===== src/rtl/ula_pkg.sv =====
// Shared definitions for the ULA sharing arbiter: ALUCtrl codes and FSM states.
package ula_pkg;

  localparam int unsigned CTRL_W = 4;

  // ALUCtrl codes produced by the upstream ALU-control decoder
  localparam logic [CTRL_W-1:0] ALU_AND     = 4'b0000;
  localparam logic [CTRL_W-1:0] ALU_OR      = 4'b0001;
  localparam logic [CTRL_W-1:0] ALU_ADD     = 4'b0010;
  localparam logic [CTRL_W-1:0] ALU_SLLV    = 4'b0011;
  localparam logic [CTRL_W-1:0] ALU_SRLV    = 4'b0100;
  localparam logic [CTRL_W-1:0] ALU_SRAV    = 4'b0101;
  localparam logic [CTRL_W-1:0] ALU_SUB     = 4'b0110;
  localparam logic [CTRL_W-1:0] ALU_SLT     = 4'b0111;
  localparam logic [CTRL_W-1:0] ALU_BNE     = 4'b1000;
  localparam logic [CTRL_W-1:0] ALU_SLL     = 4'b1001;
  localparam logic [CTRL_W-1:0] ALU_SRL     = 4'b1010;
  localparam logic [CTRL_W-1:0] ALU_XOR     = 4'b1011;
  localparam logic [CTRL_W-1:0] ALU_NOR     = 4'b1100;
  localparam logic [CTRL_W-1:0] ALU_SRA     = 4'b1101;
  localparam logic [CTRL_W-1:0] ALU_ILLEGAL = 4'b1110;
  localparam logic [CTRL_W-1:0] ALU_SLTU    = 4'b1111;

  typedef enum logic [1:0] {
    ST_IDLE = 2'd0,
    ST_EXEC = 2'd1,
    ST_RESP = 2'd2
  } state_t;

endpackage


===== src/rtl/ula_arb_rr_arb2.sv =====
// Two-way round-robin grant, purely combinational.
//   valid0/valid1 : requests
//   ptr           : port that wins when both request
//   grant0_c/1_c  : one-hot (or zero) grant
module rr_arb2 (
  input  logic valid0,
  input  logic valid1,
  input  logic ptr,
  output logic grant0_c,
  output logic grant1_c
);

  assign grant0_c = valid0 & (~valid1 | ~ptr);
  assign grant1_c = valid1 & (~valid0 |  ptr);

endmodule


===== src/rtl/ula_arb.sv =====
// Shares one combinational ULA between the core datapath (port 0) and an
// auxiliary engine (port 1). Round-robin grant in IDLE, one EXEC cycle driving
// the ULA from latched operands, then a held response to the owning port.
//   req*_*  : request channels (ready is combinational from the valids)
//   rsp*_*  : response channels, held until rsp*_ready
//   ula_*   : operands to / result from the external ULA
module ula_arb
  import ula_pkg::*;
#(
  parameter int unsigned WIDTH = 32,
  parameter int unsigned SHW   = 5
) (
  input  logic                clk,
  input  logic                rst_n,
  input  logic                req0_valid,
  output logic                req0_ready,
  input  logic [CTRL_W-1:0]   req0_ctrl,
  input  logic                req0_shsel,
  input  logic [SHW-1:0]      req0_shamt,
  input  logic [WIDTH-1:0]    req0_a,
  input  logic [WIDTH-1:0]    req0_b,
  input  logic                req1_valid,
  output logic                req1_ready,
  input  logic [CTRL_W-1:0]   req1_ctrl,
  input  logic                req1_shsel,
  input  logic [SHW-1:0]      req1_shamt,
  input  logic [WIDTH-1:0]    req1_a,
  input  logic [WIDTH-1:0]    req1_b,
  output logic                rsp0_valid,
  input  logic                rsp0_ready,
  output logic [WIDTH-1:0]    rsp0_data,
  output logic                rsp0_zero,
  output logic                rsp0_err,
  output logic                rsp1_valid,
  input  logic                rsp1_ready,
  output logic [WIDTH-1:0]    rsp1_data,
  output logic                rsp1_zero,
  output logic                rsp1_err,
  output logic [CTRL_W-1:0]   ula_ctrl,
  output logic                ula_shsel,
  output logic [SHW-1:0]      ula_shamt,
  output logic [WIDTH-1:0]    ula_a,
  output logic [WIDTH-1:0]    ula_b,
  input  logic [WIDTH-1:0]    ula_res,
  input  logic                ula_zero
);

  state_t             state_q, state_d;
  logic               ptr_q, ptr_d;
  logic               owner_q, owner_d;
  logic [CTRL_W-1:0]  ctrl_q, ctrl_d;
  logic               shsel_q, shsel_d;
  logic [SHW-1:0]     shamt_q, shamt_d;
  logic [WIDTH-1:0]   a_q, a_d, b_q, b_d;
  logic [WIDTH-1:0]   res_q, res_d;
  logic               zero_q, zero_d, err_q, err_d;
  logic               rv0_q, rv0_d, rv1_q, rv1_d;

  logic               grant0_c, grant1_c, idle_c, accept_c, rsp_ack_c;
  logic [CTRL_W-1:0]  sel_ctrl_c;
  logic               sel_shsel_c;
  logic [SHW-1:0]     sel_shamt_c;
  logic [WIDTH-1:0]   sel_a_c, sel_b_c;

  rr_arb2 u_arb (
    .valid0   (req0_valid),
    .valid1   (req1_valid),
    .ptr      (ptr_q),
    .grant0_c (grant0_c),
    .grant1_c (grant1_c)
  );

  // Readys are gated by rst_n so they read 0 while reset is held
  assign idle_c     = rst_n & (state_q == ST_IDLE);
  assign req0_ready = idle_c & grant0_c;
  assign req1_ready = idle_c & grant1_c;
  assign accept_c   = grant0_c | grant1_c;
  assign rsp_ack_c  = owner_q ? rsp1_ready : rsp0_ready;

  // Winner's request fields
  assign sel_ctrl_c  = grant1_c ? req1_ctrl  : req0_ctrl;
  assign sel_shsel_c = grant1_c ? req1_shsel : req0_shsel;
  assign sel_shamt_c = grant1_c ? req1_shamt : req0_shamt;
  assign sel_a_c     = grant1_c ? req1_a     : req0_a;
  assign sel_b_c     = grant1_c ? req1_b     : req0_b;

  // Operand registers double as the ULA drivers: loaded only for a legal
  // accept and cleared at the end of EXEC, so the ULA sees 0 outside EXEC.
  assign ula_ctrl  = ctrl_q;
  assign ula_shsel = shsel_q;
  assign ula_shamt = shamt_q;
  assign ula_a     = a_q;
  assign ula_b     = b_q;

  // One shared result register; only the owner's valid qualifies it
  assign rsp0_valid = rv0_q;
  assign rsp1_valid = rv1_q;
  assign rsp0_data  = res_q;
  assign rsp1_data  = res_q;
  assign rsp0_zero  = zero_q;
  assign rsp1_zero  = zero_q;
  assign rsp0_err   = err_q;
  assign rsp1_err   = err_q;

  // Next-state and datapath loads
  always_comb begin
    state_d = state_q;
    ptr_d   = ptr_q;
    owner_d = owner_q;
    ctrl_d  = ctrl_q;
    shsel_d = shsel_q;
    shamt_d = shamt_q;
    a_d     = a_q;
    b_d     = b_q;
    res_d   = res_q;
    zero_d  = zero_q;
    err_d   = err_q;
    rv0_d   = rv0_q;
    rv1_d   = rv1_q;
    case (state_q)
      ST_IDLE: begin
        if (accept_c) begin
          owner_d = grant1_c;
          ptr_d   = ~grant1_c;
          if (sel_ctrl_c == ALU_ILLEGAL) begin
            state_d = ST_RESP;
            res_d   = '0;
            zero_d  = 1'b0;
            err_d   = 1'b1;
            rv0_d   = ~grant1_c;
            rv1_d   = grant1_c;
          end else begin
            state_d = ST_EXEC;
            ctrl_d  = sel_ctrl_c;
            shsel_d = sel_shsel_c;
            shamt_d = sel_shamt_c;
            a_d     = sel_a_c;
            b_d     = sel_b_c;
          end
        end
      end
      ST_EXEC: begin
        state_d = ST_RESP;
        res_d   = ula_res;
        zero_d  = ula_zero;
        err_d   = 1'b0;
        rv0_d   = ~owner_q;
        rv1_d   = owner_q;
        ctrl_d  = '0;
        shsel_d = 1'b0;
        shamt_d = '0;
        a_d     = '0;
        b_d     = '0;
      end
      ST_RESP: begin
        if (rsp_ack_c) begin
          state_d = ST_IDLE;
          rv0_d   = 1'b0;
          rv1_d   = 1'b0;
          res_d   = '0;
          zero_d  = 1'b0;
          err_d   = 1'b0;
        end
      end
      default: state_d = ST_IDLE;
    endcase
  end

  // State and datapath registers
  always_ff @(posedge clk or negedge rst_n) begin
    if (!rst_n) begin
      state_q <= ST_IDLE;
      ptr_q   <= 1'b0;
      owner_q <= 1'b0;
      ctrl_q  <= '0;
      shsel_q <= 1'b0;
      shamt_q <= '0;
      a_q     <= '0;
      b_q     <= '0;
      res_q   <= '0;
      zero_q  <= 1'b0;
      err_q   <= 1'b0;
      rv0_q   <= 1'b0;
      rv1_q   <= 1'b0;
    end else begin
      state_q <= state_d;
      ptr_q   <= ptr_d;
      owner_q <= owner_d;
      ctrl_q  <= ctrl_d;
      shsel_q <= shsel_d;
      shamt_q <= shamt_d;
      a_q     <= a_d;
      b_q     <= b_d;
      res_q   <= res_d;
      zero_q  <= zero_d;
      err_q   <= err_d;
      rv0_q   <= rv0_d;
      rv1_q   <= rv1_d;
    end
  end

endmodule


===== config.mk =====
export PLATFORM = asap7
export DESIGN_NAME = ula_arb
export DESIGN_NICKNAME = d
export VERILOG_FILES = /design/src/rtl/ula_pkg.sv /design/src/rtl/ula_arb_rr_arb2.sv /design/src/rtl/ula_arb.sv
export SDC_FILE = /design/constraint.sdc
export NUM_CORES = 1
export LEC_CHECK = 0
export ABC_AREA = 1
export CORE_ASPECT_RATIO = 0.7
export CORE_UTILIZATION = 58
export CORNER = WC
export CTS_CLUSTER_DIAMETER = 50
export DETAILED_ROUTE_END_ITERATION = 16
export DONT_BUFFER_PORTS = 1
export PLACE_DENSITY = 0.85
export SETUP_SLACK_MARGIN = 30.0
export SYNTH_ARGS = -nofsm -noshare
export SYNTH_HDL_FRONTEND = slang
export SYNTH_SLANG_ARGS = --single-unit

===== constraint.sdc =====
# times in ps, capacitances in fF
create_clock -name clk -period 490 [get_ports clk]
set_input_delay 24.5 -clock clk [delete_from_list [all_inputs] [get_ports clk]]
set_output_delay 24.5 -clock clk [all_outputs]
set_load 2 [all_outputs]

==> results.md, run 1 <==
- Logic pwr share: 52.6%
- Peak Freq: 2110 MHz
- Top-count cell post-synth: INVx1
- Clk Latency, worst-skew pair: 121 ps
- I/O pin cnt: 333
- Share of cells above drive strength 1: 41.8%
- Worst Path Required: 576 ps
- Top FF cell, synth: DFFASRHQNx1
- Most frequent cells after synthesis: INVx1, DFFASRHQNx1, OAI21x1
- Area growth from synthesis to layout: 42.8%
- Slew Limit Fails: 0
- CORE AREA: 167 µm²
- Max-Cap Viols: 0
- FP Rows: 40
- Slowest Stage Delay on Critical Path: 113 ps
- Fin. Hold Viols: 42
- Synth area leaders: DFFASRHQNx1, OAI21x1, NAND2x1
- Sum of negative setup slack: 0 ps
- Slew @ Worst Pin: 287 ps
- Worst slew margin: 10.4%
- Post-synthesis cell type count: 22
- Mean post-synth cell area: 0.129 µm²
- Register bit count reported by yosys: 114
- Worst Setup Start Kind: flip-flop
- Failing checks: hold timing
- Family with the most delay on the worst path: simple AND/OR/NAND/NOR gates
- Switch share: 44.2%
- Maximum clock insertion buffer count: 2
- Hold Slack: -29.6 ps
- Die X: 17.6 µm
- CP cell instances: NAND2x2 > BUFx3 > NAND3x1 > NAND2x1 > NAND2x1 > OAI21x1 > BUFx6f > BUFx12f > OAI21x1 > NOR2x1
- Placer Congestion: 0.549
- Die area: 227 µm²
- Worst setup path class: reg2reg
- Via-to-Cell Ratio: 7.09
- Pre-antenna DRT Iters: 6
- Clock power frac: 16.9%
- PortBufs: 0
- TritonCTS buffer count: 17
- Internal: 0.792 mW
- GR Util All Layers: 13.4%
- Final setup viols: 0
- Routed Antenna Nets: 0
- # diodes: 0
- Part of the power in registers: 30.5%
- P_sw: 0.629 mW
- Synth Cell Area: 98.5 µm²
- DR iter-0 viols: 216
- Design area: 141 µm²
- WL final: 3.34 mm
- Final min period: 474 ps
- Worst-path fanout max: 14
- CP max stage cell: DFFASRHQNx1
- Seq/Total Area, Yosys: 43.9%
- Worst slack, placed: 15.0 ps
- Hold crit path type: in2reg
- CTS clk-pin slew, worst paths: 21 ps
- Sum of buffers and inverters on the critical path: 3
- Status: finished, violations left
- Final Cycle Share: 96.8%
- CTS tree: done
- Synth Instances: 766
- WL/cell: 2.44 µm
- First-pass GRT wire length: 3.83 mm
- Sink Count: 114
- Nets@finish: 1460
- Worst Path Arrival: 560 ps
- PD cells: 10100 nW/µm²
- Synth top area share: 43.9%
- GR Overflow Total: 0
- Worst vdd ir: 6370 µV
- Skew final: 7.08 ps
- Starting Density: 58.9%
- HPWL Detailed: 1.60 mm
- Cell taking the most area after synthesis: DFFASRHQNx1
- Largest net degree at the start of global routing: 115
- LEAKAGE: 1440 nW
- Setup crit end kind: flip-flop
- Ys async rst share: 100%
- H-tree depth: 4
- Final Total Pwr: 1.42 mW
- CTS root buf: BUFx4
- RSZ-0062 raised after global routing: true
- Reg2reg setup slack: 16 ps
- Vias in the first global route: 7588
- Yosys warning total: 1
- Cell Area, Placed: 102 µm²
- Final worst slack: 15.8 ps
- DRC: 0
- Die Span Y: 12.9 µm
- Vias: 9684
cells by family (layout without fill, tap and decap cells):
kind of cell	Yosys count	after routing	synth area share, %
simple gates	246	246	22.5
buf+inv	207	614	12.2
compound gates	198	198	21.4
flops	114	114	43.9
other cells	1	114	0.0444
registers in the layout, indices dropped and copies added (netlist names):
register    flops
rsp1_valid      1
ula_shamt       5
state_q         2
owner_q         1
ptr_q           1
ula_ctrl        4
rsp0_zero       1
rsp0_valid      1
rsp0_data      32
rsp0_err        1
ula_shsel       1
ula_b          32
ula_a          32
worst paths after layout:
check / from / endpoint / depth (start not counted)
max reg2reg: ptr_q / ula_a[26] / 10
min: req0_a[22] / ula_a[22] / 4
max: ptr_q / ula_a[26] / 10
min in group asynchronous: rst_n / rsp0_data[26] / 4
max in group asynchronous: rst_n / ula_a[19] / 4
min reg2reg: ula_b[23] / ula_b[23] / 1
through the flow:
step                      instances  util, %
after floorplan                 879        -
after global placement          900     60.9
after detailed placement        900     60.9
after CTS                      1133     73.4
after global routing           1366     84.1
final                          1366     84.1
worst register-to-register path, stage delays in order (launching register included):
cell and delay (ps):
DFFASRHQNx1 113, NAND2x2 55, BUFx3 42, NAND3x1 15, NAND2x1 29, NAND2x1 25, OAI21x1 31, BUFx6f 47
BUFx12f 40, OAI21x1 21, NOR2x1 22
cell usage in the layout (no fill, tap or decap), drive strengths merged:
cell type,synthesis,routed
AOI21,7,7
OA21,1,1
NOR2,39,39
TIEHI,1,114
AND3,71,71
BUF,84,480
AO21,72,72
NAND3,8,8
DFFASRHQN,114,114
OAI21,114,114
OR3,3,3
AND2,39,39
AO22,2,2
AOI22,1,1
OA211,1,1
NAND2,86,86
INV,123,134
layer usage:
layer,wire (µm),share of wire [%],track usage [%],vias up
M7,0,0,0,-
M6,2,0.060,0,0
M5,205,6.1,4.93,4
M4,564,17,6.60,223
M3,1710,51,26.6,1255
M2,852,26,27.9,4917
M1,-,-,-,3285
repair_timing:
item / 4_1_cts / 5_1_grt
setup buffers: 9 / 3
hold buffers: 190 / 228
pin swaps: 5 / 2
endpoints found under the hold margin: 228 / 106
setup endpoints to repair: 72 / 109
gates cloned: 2 / 3
cell type report:
cell class | count | area [µm²]
clock buffers | 21 | 4.10
clock inverters | 11 | 0.933
fillers | 558 | 26.7
inverters | 123 | 5.45
multi-input cells | 444 | 43.3
flip-flops and latches | 114 | 43.2
well taps | 80 | 2.33
tie cells | 114 | 4.99
repair buffers | 459 | 36.4
power groups by stage:
| stage | logic [mW] | registers, mW | clock network (mW) |
|---|---|---|---|
| finish | 0.748 | 0.434 | 0.241 |
| floorplan | 0.564 | 0.418 | 0 |
| global route | 0.775 | 0.438 | 0.250 |
| detailed placement | 0.591 | 0.428 | 0 |
| CTS | 0.666 | 0.426 | 0.241 |
| global placement | 0.582 | 0.426 | 0 |
Note: power is estimated with default switching activity, not from simulation.
==> run 2, diff against run 1 <==
clock period = 415 ps   (was 490 ps; I/O delays follow)
==> run 2 against run 1 <==
Effect of this change: the run ends with hold timing, setup timing unresolved; highest routed layer is now M7; via count is 0.22% lower; global-route usage increased by 0.061 points; final cell count rose by 2.3%; critical path depth unchanged; wire length rose by 0.54%; non-clock buffer count increased by 33; combinational power up 16%; setup slack got worse by 51 ps; clock skew grew 1.2 ps.
==> results.md, run 2 (synthesized netlist as in run 1, its figures left out) <==
- RR Startpoint: ptr_q (unchanged)
- Die Span Y: 12.9 µm (unchanged)
- First-pass GRT wire length: 3.87 mm (was 3.83 mm)
- Slowest Stage Delay on Critical Path: 115 ps (was 113 ps)
- WL final: 3.35 mm (was 3.34 mm)
- Worst-path fanout max: 8 (was 14)
- Commonest non-fill, non-tap cell in the layout: BUFx2 (unchanged)
- Final core occ: 85.8% (was 84.1%)
- Max-Cap Viols: 0 (unchanged)
- TritonCTS buffer count: 17 (unchanged)
- Final Total Pwr: 1.66 mW (was 1.42 mW)
- Vias in the first global route: 7520 (was 7588)
- Failing checks: hold timing, setup timing (was hold timing)
- Worst slack, placed: -18.3 ps (was 15.0 ps)
- H-tree depth: 4 (unchanged)
- Clk Latency, worst-skew pair: 121 ps (about the same)
- Final Cycle Share: 109% (was 96.8%)
- CP cell instances: NAND2x2 > BUFx6f > NAND3x1 > NAND2x1 > NAND2x1 > OAI21x1 > BUFx6f > BUFx6f > OAI21x1 > NOR2x1 (was NAND2x2 > BUFx3 > NAND3x1 > NAND2x1 > NAND2x1 > OAI21x1 > BUFx6f > BUFx12f > OAI21x1 > NOR2x1)
- Fin cells: 1398 (was 1366)
- Worst Setup Start Kind: flip-flop (unchanged)
- Placed insts: 924 (was 900)
- Peak Freq: 2220 MHz (was 2110 MHz)
- Worst Path Required: 501 ps (was 576 ps)
- Reg2reg setup slack: -35 ps (was 16 ps)
- Worst Path Arrival: 536 ps (was 560 ps)
- Placer Congestion: 0.554 (was 0.549)
- Die area: 227 µm² (unchanged)
- Starting Density: 58.9% (unchanged)
- GR Overflow Total: 0 (unchanged)
- # diodes: 0 (unchanged)
- CORE AREA: 167 µm² (unchanged)
- Share of cells above drive strength 1: 43.4% (was 41.8%)
- CTS clk-pin slew, worst paths: 21 ps (about the same)
- RSZ-0062 raised after global routing: true (unchanged)
- Worst vdd ir: 6050 µV (was 6370 µV)
- GR Util All Layers: 13.4% (about the same)
- Sink Count: 114 (unchanged)
- Slew Limit Fails: 0 (unchanged)
- Vias: 9663 (was 9684)
- LEAKAGE: 1470 nW (was 1440 nW)
- FP Rows: 40 (unchanged)
- Reg2reg end: ula_b[0] (was ula_a[26])
- Area growth from synthesis to layout: 45.8% (was 42.8%)
- Fin. Hold Viols: 70 (was 42)
- Status: finished, violations left (unchanged)
- Setup crit end: ula_b[0] (was ula_a[26])
- FF/Latch Area: 43.2 µm² (unchanged)
- Nets@finish: 1493 (was 1460)
- Sum of buffers and inverters on the critical path: 3 (unchanged)
- Critical Path Most Common Cell: BUFx6f
- Worst setup path class: reg2reg (unchanged)
- Setup crit end kind: flip-flop (unchanged)
- # fillers: 507 (was 558)
- HPWL Detailed: 1.62 mm (was 1.60 mm)
- Skew final: 8.25 ps (was 7.08 ps)
- Cell depth of the worst setup path: 10 (unchanged)
- CP max stage cell: DFFASRHQNx1 (unchanged)
- Cell depth of the worst flop-to-flop path: 10 (unchanged)
- Via-to-Cell Ratio: 6.91 (was 7.09)
- CTS root buf: BUFx4 (unchanged)
- Final worst slack: -35.3 ps (was 15.8 ps)
- Final setup viols: 112 (was 0)
- DRC: 0 (unchanged)
- Hold Slack: -32.3 ps (was -29.6 ps)
- Family with the most delay on the worst path: simple AND/OR/NAND/NOR gates (unchanged)
- Slew @ Worst Pin: 129 ps (was 287 ps)
- Routed Antenna Nets: 0 (unchanged)
- Pre-antenna DRT Iters: 4 (was 6)
- Hold crit path type: in2reg (unchanged)
- Largest net degree at the start of global routing: 115 (unchanged)
- Final min period: 450 ps (was 474 ps)
- PD cells: 11500 nW/µm² (was 10100 nW/µm²)
- PortBufs: 0 (unchanged)
- Most frequent cells in the layout: BUFx2, INVx1, OAI21x1, DFFASRHQNx1, TIEHIx1 (unchanged)
- Die X: 17.6 µm (unchanged)
- Hold path startpoint: req0_b[8] (was req0_a[22])
- I/O pin cnt: 333 (unchanged)
- DR iter-0 viols: 165 (was 216)
- Area of the multi-input gates: 43.6 µm² (was 43.3 µm²)
- WL/cell: 2.40 µm (was 2.44 µm)
- CTS tree: done (unchanged)
- Maximum clock insertion buffer count: 2 (unchanged)
- Critical path origin: ptr_q (unchanged)
- Worst slew margin: 59.7% (was 10.4%)
-- run 2: cell count changes in the layout (fill, tap and decap cells not counted), moves of 2 or more --
| cell | before | now |
|---|---|---|
| INVx4 | 2 | 6 |
| BUFx2 | 425 | 455 |
| BUFx8 | 8 | 4 |
| BUFx6f | 13 | 20 |
| AND2x4 | 0 | 2 |
| INVx3 | 7 | 3 |
| AND2x2 | 39 | 37 |
-- run 2: worst min path at each step --
stage / slack, ps / endpoint / cells past startpoint
final: -32 / ula_b[8] / 4
after global routing: -37 / ula_b[8] / 4
after CTS: -49 / ula_a[19] / 4
after detailed placement: -5 / rsp0_data[14] / 0
after global placement: -4 / rsp0_data[14] / 0
after floorplan: -7 / owner_q / 0
-- run 2: per-stage QoR --
| step | area [µm²] | TNS, ps |
|---|---|---|
| after floorplan | 104 | -3358 |
| after global placement | 104 | -170 |
| after detailed placement | 104 | -782 |
| after CTS | 124 | -1285 |
| after global routing | 144 | -3764 |
| final | 144 | -2621 |
-- run 2: cell type report --
class / count / share of cell area, %
Multi-Input combinational cell: 444 / 30.3
Sequential cell: 114 / 30.1
Timing Repair Buffer: 492 / 27.2
Inverter: 123 / 3.81
Tie cell: 114 / 3.47
Clock buffer: 21 / 2.80
Tap cell: 80 / 1.62
Clock inverter: 10 / 0.640
-- run 2: routing by layer --
layer	wire, µm	share of wire (%)	GRT usage (%)
M2	911	27	30.5
M3	1660	49	25.2
M4	578	17	6.76
M5	199	5.9	4.16
M6	0	0	0
M7	4	0.12	0
-- run 2: report_power, final --
| part | switching [mW] | total (mW) | leakage, nW | internal [mW] |
|---|---|---|---|---|
| Combinational | 0.528 | 0.864 | 1120 | 0.335 |
| Clock | 0.116 | 0.282 | 97.5 | 0.166 |
| Sequential | 0.0946 | 0.512 | 252 | 0.417 |
-- run 2: worst min-delay path, stage by stage --
cell and delay [ps]:
BUFx2 24, AO21x1 33, OAI21x1 18, NOR2x1 14
-- run 2: timing repair --
item | CTS | global route
cloned | 0 | 1
endpoints found under the hold margin | 225 | 148
pin swaps | 4 | 6
setup endpoints to repair | 112 | 114
hold buffers | 194 | 234
setup buffers | 5 | 9
